**config.mk**
```make
export PLATFORM = asap7
export DESIGN_NAME = array_op_scheduler
export DESIGN_NICKNAME = d
export VERILOG_FILES = /design/src/rtl/array_op_pkg.sv /design/src/rtl/array_op_unit.sv /design/src/rtl/array_op_scheduler.sv
export SDC_FILE = /design/constraint.sdc
export NUM_CORES = 1
export LEC_CHECK = 0
export ABC_AREA = 1
export ABC_CLOCK_PERIOD_IN_PS = 340
export BUFFER_PORTS_ARGS = -buffer_cell BUFx2_ASAP7_75t_R
export CORE_MARGIN = 2
export CORE_UTILIZATION = 38
export CORNER = BC
export CTS_CLUSTER_DIAMETER = 20
export CTS_CLUSTER_SIZE = 16
export DETAILED_ROUTE_END_ITERATION = 8
export PLACE_DENSITY_LB_ADDON = 0.05
export SYNTH_ARGS = -nofsm -noshare
export SYNTH_HDL_FRONTEND = slang
export SYNTH_HIERARCHICAL = 1
export SYNTH_MINIMUM_KEEP_SIZE = 0
export SYNTH_SLANG_ARGS = --single-unit
```
**constraint.sdc**
```tcl
# times in ps, capacitances in fF
create_clock -name clk -period 340 [get_ports clk]
set_clock_uncertainty 5 [all_clocks]
set_input_delay 34 -clock clk [delete_from_list [all_inputs] [get_ports clk]]
set_output_delay 34 -clock clk [all_outputs]
set_load 10 [all_outputs]
```
**src/rtl/array_op_pkg.sv**
```systemverilog
// Shared types for the array-op scheduler: op encodings, FSM states and the 4-lane result array.
package array_op_pkg;

    localparam int unsigned LANES  = 4;
    localparam int unsigned DATA_W = 8;

    typedef enum logic [1:0] {
        OP_INC   = 2'b00,
        OP_SHL   = 2'b01,
        OP_LOGIC = 2'b10,
        OP_MISC  = 2'b11
    } op_e;

    typedef enum logic [1:0] {
        IDLE = 2'b00,
        EXEC = 2'b01,
        HOLD = 2'b10
    } sched_state_e;

    // Lane 0 occupies the most significant byte.
    typedef logic [0:LANES-1][DATA_W-1:0] lane_arr_t;

endpackage

```
**src/rtl/array_op_unit.sv**
```systemverilog
// Combinational 4-lane array datapath; every lane result wraps modulo 256.
module array_op_unit
    import array_op_pkg::*;
(
    input  logic [DATA_W-1:0] data,
    input  op_e               op,
    output lane_arr_t         result
);

    always_comb begin
        result = '0;
        case (op)
            OP_INC: begin
                result[0] = data + 8'd1;
                result[1] = data + 8'd2;
                result[2] = data + 8'd3;
                result[3] = data + 8'd4;
            end
            OP_SHL: begin
                result[0] = data << 1;
                result[1] = data << 2;
                result[2] = data << 3;
                result[3] = data << 4;
            end
            OP_LOGIC: begin
                result[0] = ~data;
                result[1] = data & 8'hF0;
                result[2] = data | 8'h0F;
                result[3] = data ^ 8'hFF;
            end
            OP_MISC: begin
                result[0] = data;
                result[1] = {data[DATA_W-2:0], 1'b0};
                result[2] = data >> 1;
                result[3] = data % 8'd10;
            end
        endcase
    end

endmodule

```
**src/rtl/array_op_scheduler.sv**
```systemverilog
// Round-robin scheduler sharing one array_op_unit among NUM_REQ requesters (IDLE -> EXEC -> HOLD).
// Defining ARRAY_SCHED_STATS_EN adds per-requester saturating response counters on grant_cnt.
module array_op_scheduler
    import array_op_pkg::*;
#(
    parameter int unsigned NUM_REQ = 4,
    parameter int unsigned ID_W    = $clog2(NUM_REQ)
) (
    input  logic                             clk,
    input  logic                             rst,
    input  logic [NUM_REQ-1:0]               req_valid,
    output logic [NUM_REQ-1:0]               req_ready,
    input  logic [NUM_REQ-1:0][DATA_W-1:0]   req_data,
    input  logic [NUM_REQ-1:0][1:0]          req_op,
    output logic                             rsp_valid,
    input  logic                             rsp_ready,
    output logic [ID_W-1:0]                  rsp_id,
    output lane_arr_t                        rsp_array,
    output logic                             busy
`ifdef ARRAY_SCHED_STATS_EN
    ,
    output logic [NUM_REQ-1:0][15:0]         grant_cnt
`endif
);

    sched_state_e      state_q, state_d;
    logic [ID_W-1:0]   rr_ptr;
    logic [ID_W-1:0]   grant_idx;
    logic              grant_found;
    logic [DATA_W-1:0] data_q;
    op_e               op_q;
    logic [ID_W-1:0]   id_q;
    logic              accept, load_rsp, rsp_done;
    lane_arr_t         unit_result;

    function automatic logic [ID_W-1:0] wrap_idx(input logic [ID_W-1:0] base, input int unsigned off);
        int unsigned sum;
        sum = 32'(base) + off;
        if (sum >= NUM_REQ) sum = sum - NUM_REQ;
        return ID_W'(sum);
    endfunction

    // Search starts at rr_ptr so the last-served requester has lowest priority.
    always_comb begin
        grant_found = 1'b0;
        grant_idx   = '0;
        for (int unsigned i = 0; i < NUM_REQ; i++) begin
            if (!grant_found && req_valid[wrap_idx(rr_ptr, i)]) begin
                grant_found = 1'b1;
                grant_idx   = wrap_idx(rr_ptr, i);
            end
        end
    end

    always_ff @(posedge clk) begin
        if (rst) state_q <= IDLE;
        else     state_q <= state_d;
    end

    always_comb begin
        state_d   = state_q;
        req_ready = '0;
        accept    = 1'b0;
        load_rsp  = 1'b0;
        rsp_done  = 1'b0;
        case (state_q)
            IDLE: begin
                if (!rst && grant_found) begin
                    req_ready[grant_idx] = 1'b1;
                    accept               = 1'b1;
                    state_d              = EXEC;
                end
            end
            EXEC: begin
                load_rsp = 1'b1;
                state_d  = HOLD;
            end
            HOLD: begin
                if (rsp_valid && rsp_ready) begin
                    rsp_done = 1'b1;
                    state_d  = IDLE;
                end
            end
            default: state_d = IDLE;
        endcase
    end

    assign busy = (state_q != IDLE);

    array_op_unit u_unit (
        .data   (data_q),
        .op     (op_q),
        .result (unit_result)
    );

    always_ff @(posedge clk) begin
        if (rst) begin
            rr_ptr    <= '0;
            data_q    <= '0;
            op_q      <= OP_INC;
            id_q      <= '0;
            rsp_valid <= 1'b0;
            rsp_id    <= '0;
            rsp_array <= '0;
        end else begin
            if (accept) begin
                data_q <= req_data[grant_idx];
                op_q   <= op_e'(req_op[grant_idx]);
                id_q   <= grant_idx;
            end
            if (load_rsp) begin
                rsp_array <= unit_result;
                rsp_id    <= id_q;
                rsp_valid <= 1'b1;
            end
            if (rsp_done) begin
                rsp_valid <= 1'b0;
                rr_ptr    <= (id_q == ID_W'(NUM_REQ - 1)) ? '0 : id_q + ID_W'(1);
            end
        end
    end

`ifdef ARRAY_SCHED_STATS_EN
    // Counts completed response handshakes per owner, saturating.
    always_ff @(posedge clk) begin
        if (rst) begin
            grant_cnt <= '0;
        end else if (rsp_done && grant_cnt[rsp_id] != 16'hFFFF) begin
            grant_cnt[rsp_id] <= grant_cnt[rsp_id] + 16'd1;
        end
    end
`endif

endmodule

```
==> impl_results.md, run 1 <==
- M3 WL: 654 um
- Critical Path Sink Type: output pin
- I/O Buffers: 86
- Yosys cell types: 37
- Hold Path Class: input pin to register
- Clock latency on the worst-skew pair: 45 ps
- GRT Residual Overflow: 0
- CTS Buf Count: 5
- LEAKAGE: 0.04737 uW
- Post-synthesis register bit count: 51
- Net Count, Synth: 629
- DRC errors left: 0
- Number of antenna-violating nets in the routed design: 0
- Delay-heaviest family, CP: buffers and inverters
- Crit path from: rr_ptr[0]
- M4 wire length: 132 um
- First-pass GRT wire length: 2355 um
- Synth Instances: 582
- Die Y-Extent: 16.98 um
- Via count: 5098
- RSZ-0062 raised after global routing: yes
- Sink Count: 51
- Share of layout cells above drive strength 1: 0.3973
- Synth Area per Inst: 0.1100 sq um
- Crit path launch type: register
- Fin. max-slew vios: 0
- Placeable Area: 163.8 sq um
- Clk buf depth: 2
- # Max-Cap Violations: 0
- Clock transition at path regs: 22 ps
- Internal: 634.1 uW
- GPL Wtd Cong: 0.6029
- Critical path arrival: 290 ps
- CTS HTree Levels: 2
- TritonCTS clock tree: done
- Worst-case vdd ir drop: 3.813 mV
- Final net count: 713
- Clock power frac: 0.142
- Dpl hpwl: 1188 um
- Cells along the critical path: BUFx4f, XOR2x1, NOR2x1, OAI21x1, NAND2x1, OAI21x1, BUFx5, NOR2x1, BUFx2
- DRT M2 WL: 606 um
- Worst hold start: rst
- Critical Path RT: 301 ps
- Die span in x: 16.98 um
- Ys async rst share: 0
- Worst path buffer plus inverter count: 3
- Post-Syn Area: 64.01 sq um
- Net load switching power: 528.5 uW
- Max transition margin: 0.4168
- Delay of the slowest critical-path stage: 53 ps
- IO Count: 87
- Largest net degree at the start of global routing: 37
- Vias in the first global route: 4766
- Status: finished, final reports clean
- Area growth syn-to-layout: 15.13%
- Design Area, Final: 73.69 sq um
- Inst Count DP: 746
- Total Routing Usage GR: 0.06282
- Final WL: 1499 um
- Initial Utilization: 0.3908
- CP max FO: 33
- Net Sw Frac: 0.4546
- Fin crit period: 328.8 ps
- DRT Pass-1 Iters: 4
- Highest Signal Layer: M5
- Final core occ: 0.4499
- Period utilization: 0.9672
- Hold WS: 0.7259 ps
- Root Buffer: BUFx4
- Top FF cell, synth: DFFHQNx1
- Final Setup Violations: 0
- Diodes inserted: 0
- CP Class: register to output pin
- Final hold vios: 0
- Register share of total power: 0.248
- Die area: 288.3 sq um
- 1st-iter DRT viols: 177
- Detail-routed via count per cell: 6.699
- Reg-to-reg critical path startpoint: data_q[5]
- Achievable frequency: 3.041 GHz
- Sequential area share after synthesis: 0.2323
- Row cnt: 47
- Least-Margin Pin Slew: 186.6 ps
- DR WL/cell: 1.970 um
- PD cells: 15780 nW/um^2
- Dpl cell area: 71.69 sq um
- Yosys warnings: 33
- Comb pwr share: 0.610
- Non-filler cells, final: 761
- Worst path slowest cell: DFFHQNx2
==> cells by family (layout without fill, tap and decap cells) <==
| family | count (synthesis) | count (layout) | share of synthesized area |
|---|---|---|---|
| buffers and inverters | 134 | 219 | 0.1150 |
| AND/OR/NAND/NOR | 179 | 179 | 0.2647 |
| XOR/XNOR | 14 | 14 | 0.03531 |
| AO/OA/AOI/OAI | 204 | 204 | 0.3526 |
| flip-flops | 51 | 51 | 0.2323 |
==> power groups by stage <==
stage	registers, uW	logic (uW)	clock network [uW]
floorplan	296	619	0
global placement	297	702	0
detailed placement	298	707	0
CTS	288	709	168
global route	290	740	174
finish	289	709	165
==> Yosys cell counts, types with 5 or more instances <==
cell type,number,area [sq um]
NAND2x1,38,3.324
NAND2x2,5,0.7290
AOI21x1,33,3.849
AO21x1,34,2.974
AND3x1,22,1.925
DFFHQNx1,51,14.87
NAND3x1,5,0.8019
INVx1,91,3.980
OA21x2,76,7.757
AOI211x1,5,0.8748
OR2x2,8,0.6998
OAI21x1,31,3.616
AND2x2,16,1.400
BUFx2,23,1.677
INVx2,9,0.5249
NOR2x1,66,5.774
AO221x1,14,2.041
XOR2x2,12,1.925
==> stage by stage <==
step | setup TNS, ps | total power, uW | setup slack [ps]
floorplan | 0 | 915.7 | 12.63
global placement | 0 | 999.1 | 6.047
detailed placement | 0 | 1004 | 0.4183
CTS | 0 | 1165 | 0.5243
global route | -2.241 | 1204 | -1.976
finish | 0 | 1163 | 11.16
==> per-layer routing <==
| layer | up-vias | track usage |
|---|---|---|
| M4 | 81 | 0.01838 |
| M1 | 2073 | - |
| M6 | 0 | 0 |
| M7 | - | 0 |
| M2 | 2682 | 0.1439 |
| M5 | 0 | 0.02873 |
| M3 | 262 | 0.1157 |
==> sequential cells by signal, summed over array words and instances (netlist names) <==
signal / flops
data_q: 8
rsp_id: 2
op_q: 2
rsp_array: 32
id_q: 2
rsp_valid: 1
rr_ptr: 2
state_q: 2
==> cells in the final DEF (no fill, tap or decap), types with 4 or more instances in the layout <==
cell | netlist | layout
BUFx2 | 23 | 89
INVx1 | 91 | 88
OA21x2 | 76 | 76
NOR2x1 | 66 | 65
DFFHQNx1 | 51 | 50
NAND2x1 | 38 | 37
AO21x1 | 34 | 34
AOI21x1 | 33 | 33
OAI21x1 | 31 | 31
AND3x1 | 22 | 21
AND2x2 | 16 | 16
BUFx3 | 4 | 16
AO221x1 | 14 | 14
INVx2 | 9 | 12
XOR2x2 | 12 | 12
OR2x2 | 8 | 8
NAND2x2 | 5 | 6
NAND3x1 | 5 | 5
BUFx4 | 0 | 5
AOI211x1 | 5 | 5
NOR2x2 | 3 | 4
NOR3x1 | 4 | 4
AO22x1 | 4 | 4
OR3x1 | 4 | 4
OR4x1 | 4 | 4
==> worst register-to-register path: stages, from the launching register on <==
cell      delay [ps]
DFFHQNx1          45
INVx2             14
AND2x2            21
OAI21x1           17
OAI21x1           15
INVx2             10
OAI21x1           19
INVx2             14
NOR2x1             8
INVx1              7
AND3x2            26
INVx2             12
OAI21x1           10
NAND2x1           12
NAND2x2           14
INVx3              9
NAND2x2           12
NAND2x2            8
AO21x1            17
OAI21x1            9
OA21x2            17
==> timing repair <==
item,4_1_cts,5_1_grt
setup buffers,0,4
hold endpoints to repair,3,0
endpoints found under the setup margin,3,6
hold buffers,3,0
gates resized for setup,6,6
pin swaps,0,5
==> area by class of cell <==
class / count / area [sq um]
Clock buffer: 7 / 1.064
Clock inverter: 1 / 0.1021
Fill cell: 965 / 90.09
Timing Repair Buffer: 107 / 8.121
Tap cell: 94 / 2.741
Multi-Input combinational cell: 397 / 41.92
Sequential cell: 51 / 14.89
Inverter: 104 / 4.855
==> final timing paths <==
check	cells after the start	slack [ps]	to
worst max-delay path	9	11	req_ready[1]
worst min-delay path	2	0.7	op_q[0]
worst max register to register	20	14	rsp_array[3]
worst min register to register	1	32	rsp_id[1]
Power figures use the tool's default switching activity.
==> run 2: changes to the inputs <==
--- a/config.mk
+++ b/config.mk
@@ -14,9 +14,6 @@
 export CTS_CLUSTER_DIAMETER = 20
 export CTS_CLUSTER_SIZE = 16
 export DETAILED_ROUTE_END_ITERATION = 8
-export PLACE_DENSITY_LB_ADDON = 0.05
 export SYNTH_ARGS = -nofsm -noshare
 export SYNTH_HDL_FRONTEND = slang
-export SYNTH_HIERARCHICAL = 1
-export SYNTH_MINIMUM_KEEP_SIZE = 0
 export SYNTH_SLANG_ARGS = --single-unit
==> impl_results.md, run 2 <==
- Status: finished, final reports clean
- Largest net degree at the start of global routing: 30
- Top FF cell, synth: DFFHQNx1
- Critical Path Sink Type: output pin
- Worst-case vdd ir drop: 3.802 mV
- Yosys cell types: 37
- GRT Residual Overflow: 0
- Period utilization: 0.9802
- 1st-iter DRT viols: 74
- Clock latency on the worst-skew pair: 45 ps
- Vias in the first global route: 4525
- Number of antenna-violating nets in the routed design: 0
- Post-Syn Area: 59.30 sq um
- Hold Path Class: input pin to register
- Net Count, Synth: 565
- Inst Count DP: 682
- Top reg by flops: rsp_array
- Yosys warnings: 1
- DRT Pass-1 Iters: 3
- DR WL/cell: 2.106 um
- Area growth syn-to-layout: 18.59%
- Sequential area share after synthesis: 0.2508
- Detail-routed via count per cell: 6.826
- Critical path arrival: 294 ps
- TritonCTS clock tree: done
- Achievable frequency: 3.001 GHz
- Placeable Area: 150.9 sq um
- Crit path from: rr_ptr[0]
- Internal: 620.1 uW
- Synth Area per Inst: 0.1145 sq um
- Largest register FFs: 32
- Commonest cells after routing, fill and taps aside: 84 x INVx1, 84 x BUFx2, 53 x AO21x1
- Root Buffer: BUFx4
- Row cnt: 45
- GPL Wtd Cong: 0.5542
- DRC errors left: 0
- Total Routing Usage GR: 0.06634
- Die Y-Extent: 16.49 um
- Critical Path RT: 301 ps
- Share of layout cells above drive strength 1: 0.3961
- First-pass GRT wire length: 2315 um
- Ys async rst share: 0
- DRT M2 WL: 574 um
- Power Total: 1106 uW
- Storage element area: 14.89 sq um
- Via count: 4819
- CTS HTree Levels: 2
- Filler cells: 786
- Die area: 272.0 sq um
- Clock power frac: 0.158
- M3 WL: 694 um
- CP Class: register to output pin
- Final WL: 1487 um
- PD cells: 15730 nW/um^2
- CP max FO: 6
- Yosys top cell area share: 0.2508
- Hold WS: 6.764 ps
- Clk buf depth: 2
- Comb pwr share: 0.562
- Final net count: 662
- Clock transition at path regs: 22 ps
- M4 wire length: 172 um
- RSZ-0062 raised after global routing: yes
- Leading area contributor after synthesis: DFFHQNx1
- Max transition margin: 0.6726
- Final hold vios: 0
- Net load switching power: 486.0 uW
- Diodes inserted: 0
- Multi-input gate area: 37.21 sq um
- Fin. max-slew vios: 0
- Register share of total power: 0.280
- IO Count: 87
- LEAKAGE: 0.04416 uW
- Least-Margin Pin Slew: 104.8 ps
- Synth Instances: 518
- Crit path launch type: register
- Reg2Reg Depth: 17
- Non-filler cells, final: 706
- Sink Count: 51
- Final Setup Violations: 0
- Synth top area cells: DFFHQNx1 25%, AO21x1 7.8%, OA21x2 7.4%
- Dpl hpwl: 1182 um
- Setup crit end: req_ready[0]
- Net Sw Frac: 0.4394
- Initial Utilization: 0.3929
- Fin crit period: 333.3 ps
- CTS Buf Count: 5
- I/O Buffers: 86
- Top flop regs: rsp_array (32), data_q (8)
- Commonest cells in the synthesized netlist: 84 x INVx1, 53 x AO21x1, 51 x DFFHQNx1
- # Max-Cap Violations: 0
- Dpl cell area: 67.00 sq um
- Top-count cell post-synth: INVx1
- Reg-to-reg critical path startpoint: data_q[7]
- Post-synthesis register bit count: 51
- RR Endpoint: rsp_array[1]
- Die span in x: 16.49 um
- Design Area, Final: 70.32 sq um
- Internal reg-to-reg setup slack: 25 ps
[run 2: changes by cell type after synthesis, sizes merged, moves of 11 or more]
cell    change
OA211      +13
OA21       -33
AO21       +19
AOI221     +20
AOI21      -11
AO221      -11
NOR2       -32
OAI21      -16
[run 2: cells by family after synthesis]
group / synth area share
xor+xnor: 0.02729
flops: 0.2508
compound gates: 0.3737
simple gates: 0.2245
buf+inv: 0.1237
[run 2: layout make-up]
class | instances | area share
clock buffer | 8 | 0.01783
multi-input combinational | 341 | 0.5291
inverter | 96 | 0.06448
timing repair buffer | 120 | 0.1395
sequential | 51 | 0.2117
tap | 90 | 0.03732
[run 2: stage by stage]
step                      setup slack [ps]  TNS (ps)    util
after floorplan                      57.64         0       -
after global placement               31.23         0  0.4440
after detailed placement             27.71         0  0.4440
after CTS                            1.299         0  0.4574
after global routing                -3.058    -3.058  0.4660
final                                6.741         0  0.4660
[run 2: worst max-delay path, cell delays in order, from the launching register on]
cell and delay [ps]:
DFFHQNx2 56, BUFx6f 18, NOR2x1 6, AO21x1 18, OA21x2 20, OA211x2 30
NOR2x1 11, OAI21x1 14, NAND2x2 19, BUFx6f 17, AND3x1 20, BUFx6f 17
[run 2: power by group through the flow]
stage          Sequential, uW  Combinational [uW]  Clock, uW
4_1_cts                   310                 616        177
3_3_place_gp              319                 605          0
2_1_floorplan             305                 544          0
3_5_place_dp              319                 609          0
6_report                  309                 622        175
5_1_grt                   312                 649        183
[run 2: worst min-delay path by stage]
stage	startpoint	endpoint	slack, ps	cells after the start
after floorplan	rsp_array[10]	rsp_array[10]	36	1
after global placement	rsp_array[23]	rsp_array[23]	37	1
after detailed placement	rsp_array[25]	rsp_array[25]	37	1
after CTS	req_data[19]	data_q[3]	6	4
after global routing	req_data[20]	data_q[4]	6	4
final	req_data[19]	data_q[3]	7	4
[run 2: layer usage]
metal / vias to the layer above / share of wire / global-route usage
M5: 0 / 0.031 / 0.01796
M6: 0 / 0 / 0
M7: - / 0 / 0
M2: 2558 / 0.39 / 0.1458
M4: 48 / 0.12 / 0.02982
M3: 279 / 0.47 / 0.1290
M1: 1934 / - / -
[run 2: timing repair]
action                                  CTS  global route
setup buffers                             6             9
endpoints found under the setup margin    4             4
endpoints found under the hold margin     3             0
pin swaps                                 1             4
resized for setup                         9            12
hold buffers                              1             0
==> run 3: changes to the inputs <==
--- a/config.mk
+++ b/config.mk
@@ -6,7 +6,7 @@
 export NUM_CORES = 1
 export LEC_CHECK = 0
 export ABC_AREA = 1
-export ABC_CLOCK_PERIOD_IN_PS = 340
+export ABC_CLOCK_PERIOD_IN_PS = 295
 export BUFFER_PORTS_ARGS = -buffer_cell BUFx2_ASAP7_75t_R
 export CORE_MARGIN = 2
 export CORE_UTILIZATION = 38
@@ -14,6 +14,8 @@
 export CTS_CLUSTER_DIAMETER = 20
 export CTS_CLUSTER_SIZE = 16
 export DETAILED_ROUTE_END_ITERATION = 8
+export GPL_TIMING_DRIVEN = 0
+export HOLD_SLACK_MARGIN = 3.0
 export SYNTH_ARGS = -nofsm -noshare
 export SYNTH_HDL_FRONTEND = slang
 export SYNTH_SLANG_ARGS = --single-unit
==> constraint.sdc (replaced) <==
# times in ps, capacitances in fF
create_clock -name clk -period 295 [get_ports clk]
set_clock_uncertainty 5 [all_clocks]
set_input_delay 29.5 -clock clk [delete_from_list [all_inputs] [get_ports clk]]
set_output_delay 29.5 -clock clk [all_outputs]
set_load 10 [all_outputs]
==> impl_results.md, run 3 (same netlist as run 2, synthesis figures left out) <==
- Final net count: 692
- Initial Utilization: 0.3929
- Internal: 713.2 uW
- Fin crit period: 320.6 ps
- Status: finished, violations left
- Crit path launch type: register
- Critical path arrival: 286 ps
- Diodes inserted: 0
- # Max-Cap Violations: 0
- Storage element area: 14.87 sq um
- Worst path slowest cell: DFFHQNx1
- CTS HTree Levels: 2
- Failing checks: setup timing
- PD cells: 17540 nW/um^2
- Detail-routed via count per cell: 6.768
- Clk buf depth: 2
- I/O Buffers: 85
- Area growth syn-to-layout: 23.80%
- Critical Path RT: 261 ps
- Row cnt: 45
- TritonCTS clock tree: done
- GRT Residual Overflow: 0
- Hold Path Class: input pin to register
- Top reg by flops: rsp_array
- Net load switching power: 574.6 uW
- Top flop regs: rsp_array (32), data_q (8)
- Final WL: 1541 um
- Commonest cells after routing, fill and taps aside: 113 x BUFx2, 84 x INVx1, 52 x AO21x1
- Clock power frac: 0.141
- Delay of the slowest critical-path stage: 46 ps
- DRT Pass-1 Iters: 4
- Share of layout cells above drive strength 1: 0.4272
- Least-Margin Pin Slew: 64.26 ps
- Commonest non-fill, non-tap cell in the layout: BUFx2
- Achievable frequency: 3.119 GHz
- Worst path buffer plus inverter count: 3
- Cells along the critical path: BUFx6f, XOR2x2, NAND2x1, OA21x2, OA211x2, NOR2x1, OAI21x1, NAND2x2, BUFx6f, NOR2x2, AND2x4, BUFx12f
- Vias in the first global route: 4654
- Final hold vios: 0
- DRC errors left: 0
- Die span in x: 16.49 um
- Comb pwr share: 0.593
- Clock transition at path regs: 22 ps
- LEAKAGE: 0.04736 uW
- 1st-iter DRT viols: 73
- Dpl cell area: 68.12 sq um
- Die Y-Extent: 16.49 um
- Max transition margin: 0.7992
- Die area: 272.0 sq um
- Filler cells: 803
- CP max FO: 6
- Multi-input gate area: 37.40 sq um
- Period utilization: 1.087
- CP Class: register to output pin
- First-pass GRT wire length: 2353 um
- Net Sw Frac: 0.4461
- Worst Setup Slack, final: -25.58 ps
- Dpl hpwl: 1223 um
- RSZ-0062 raised after global routing: yes
- Largest register FFs: 32
- Placeable Area: 150.9 sq um
- Fin. max-slew vios: 0
- Worst-case vdd ir drop: 3.337 mV
- Critical Path Sink Type: output pin
- Largest net degree at the start of global routing: 17
- CTS Buf Count: 5
- IO Count: 87
- Total Routing Usage GR: 0.06816
- Register share of total power: 0.266
- DR WL/cell: 2.094 um
- Final Setup Violations: 4
- Design Area, Final: 73.41 sq um
- Delay-heaviest family, CP: compound AO/OA/AOI/OAI gates
- Place WS: -4.360 ps
- Number of antenna-violating nets in the routed design: 0
- Clock latency on the worst-skew pair: 45 ps
- Root Buffer: BUFx4
- Cell mode on critical path: BUFx6f
- GPL Wtd Cong: 0.5575
- Final core occ: 0.4865
- Via count: 4981
- Sink Count: 51
run 3: changes by cell type in the layout (fill, tap and decap cells not counted), sizes merged:
cell and change:
BUF +29, INV +1
run 3: timing repair:
action | 4_1_cts | 5_1_grt
endpoints found under the hold margin | 6 | 1
pin swaps | 8 | 15
endpoints found under the setup margin | 7 | 7
setup buffers | 13 | 11
gates cloned | 1 | 0
gates resized for setup | 27 | 8
hold buffers | 9 | 1
run 3: power groups by stage:
stage,registers (uW),logic (uW),clock network (uW)
finish,343,763,181
floorplan,351,627,0
global placement,354,720,0
detailed placement,355,725,0
CTS,344,748,183
global route,346,795,191
run 3: metrics by stage:
step / power [uW] / std cells / setup TNS (ps) / hold slack [ps]
after floorplan: 977.9 / 518 / 0 / 35.66
after global placement: 1075 / 693 / -6.294 / 37.27
after detailed placement: 1081 / 693 / -11.15 / 37.77
after CTS: 1275 / 724 / -88.58 / 3.346
after global routing: 1331 / 736 / -123.7 / 4.199
final: 1288 / 736 / -89.51 / 4.578
run 3: area by class of cell:
class                      count  share of cell area
multi-input combinational    341              0.5094
inverter                      96             0.06316
sequential                    51              0.2026
clock buffer                   7             0.01331
tap                           90             0.03575
timing repair buffer         120              0.1343
buffer                        30             0.03992
clock inverter                 1            0.001589
run 3: final timing paths:
| kind | start | endpoint | slack [ps] | depth (start not counted) |
|---|---|---|---|---|
| hold / removal | req_data[27] | data_q[3] | 5 | 4 |
| setup / recovery | rr_ptr[0] | req_ready[1] | -26 | 12 |
| hold reg to reg | rsp_array[7] | rsp_array[7] | 38 | 1 |
| setup reg to reg | data_q[7] | rsp_array[3] | 7 | 17 |
run 3: routing by layer:
layer,global-route usage,routed length (um)
M2,0.1453,589
M3,0.1328,725
M4,0.03406,170
M5,0.01977,55
M6,0,0
M7,0,0
run 3: worst reg2reg max path, delay by kind of cell (launching register included):
kind | cells | stage delay (ps)
and+or+nand+nor | 3 | 44
DFF | 1 | 40
xor gates and xnor gates | 1 | 31
buffers and inverters | 6 | 68
AOI/OAI and AO/OA | 7 | 92
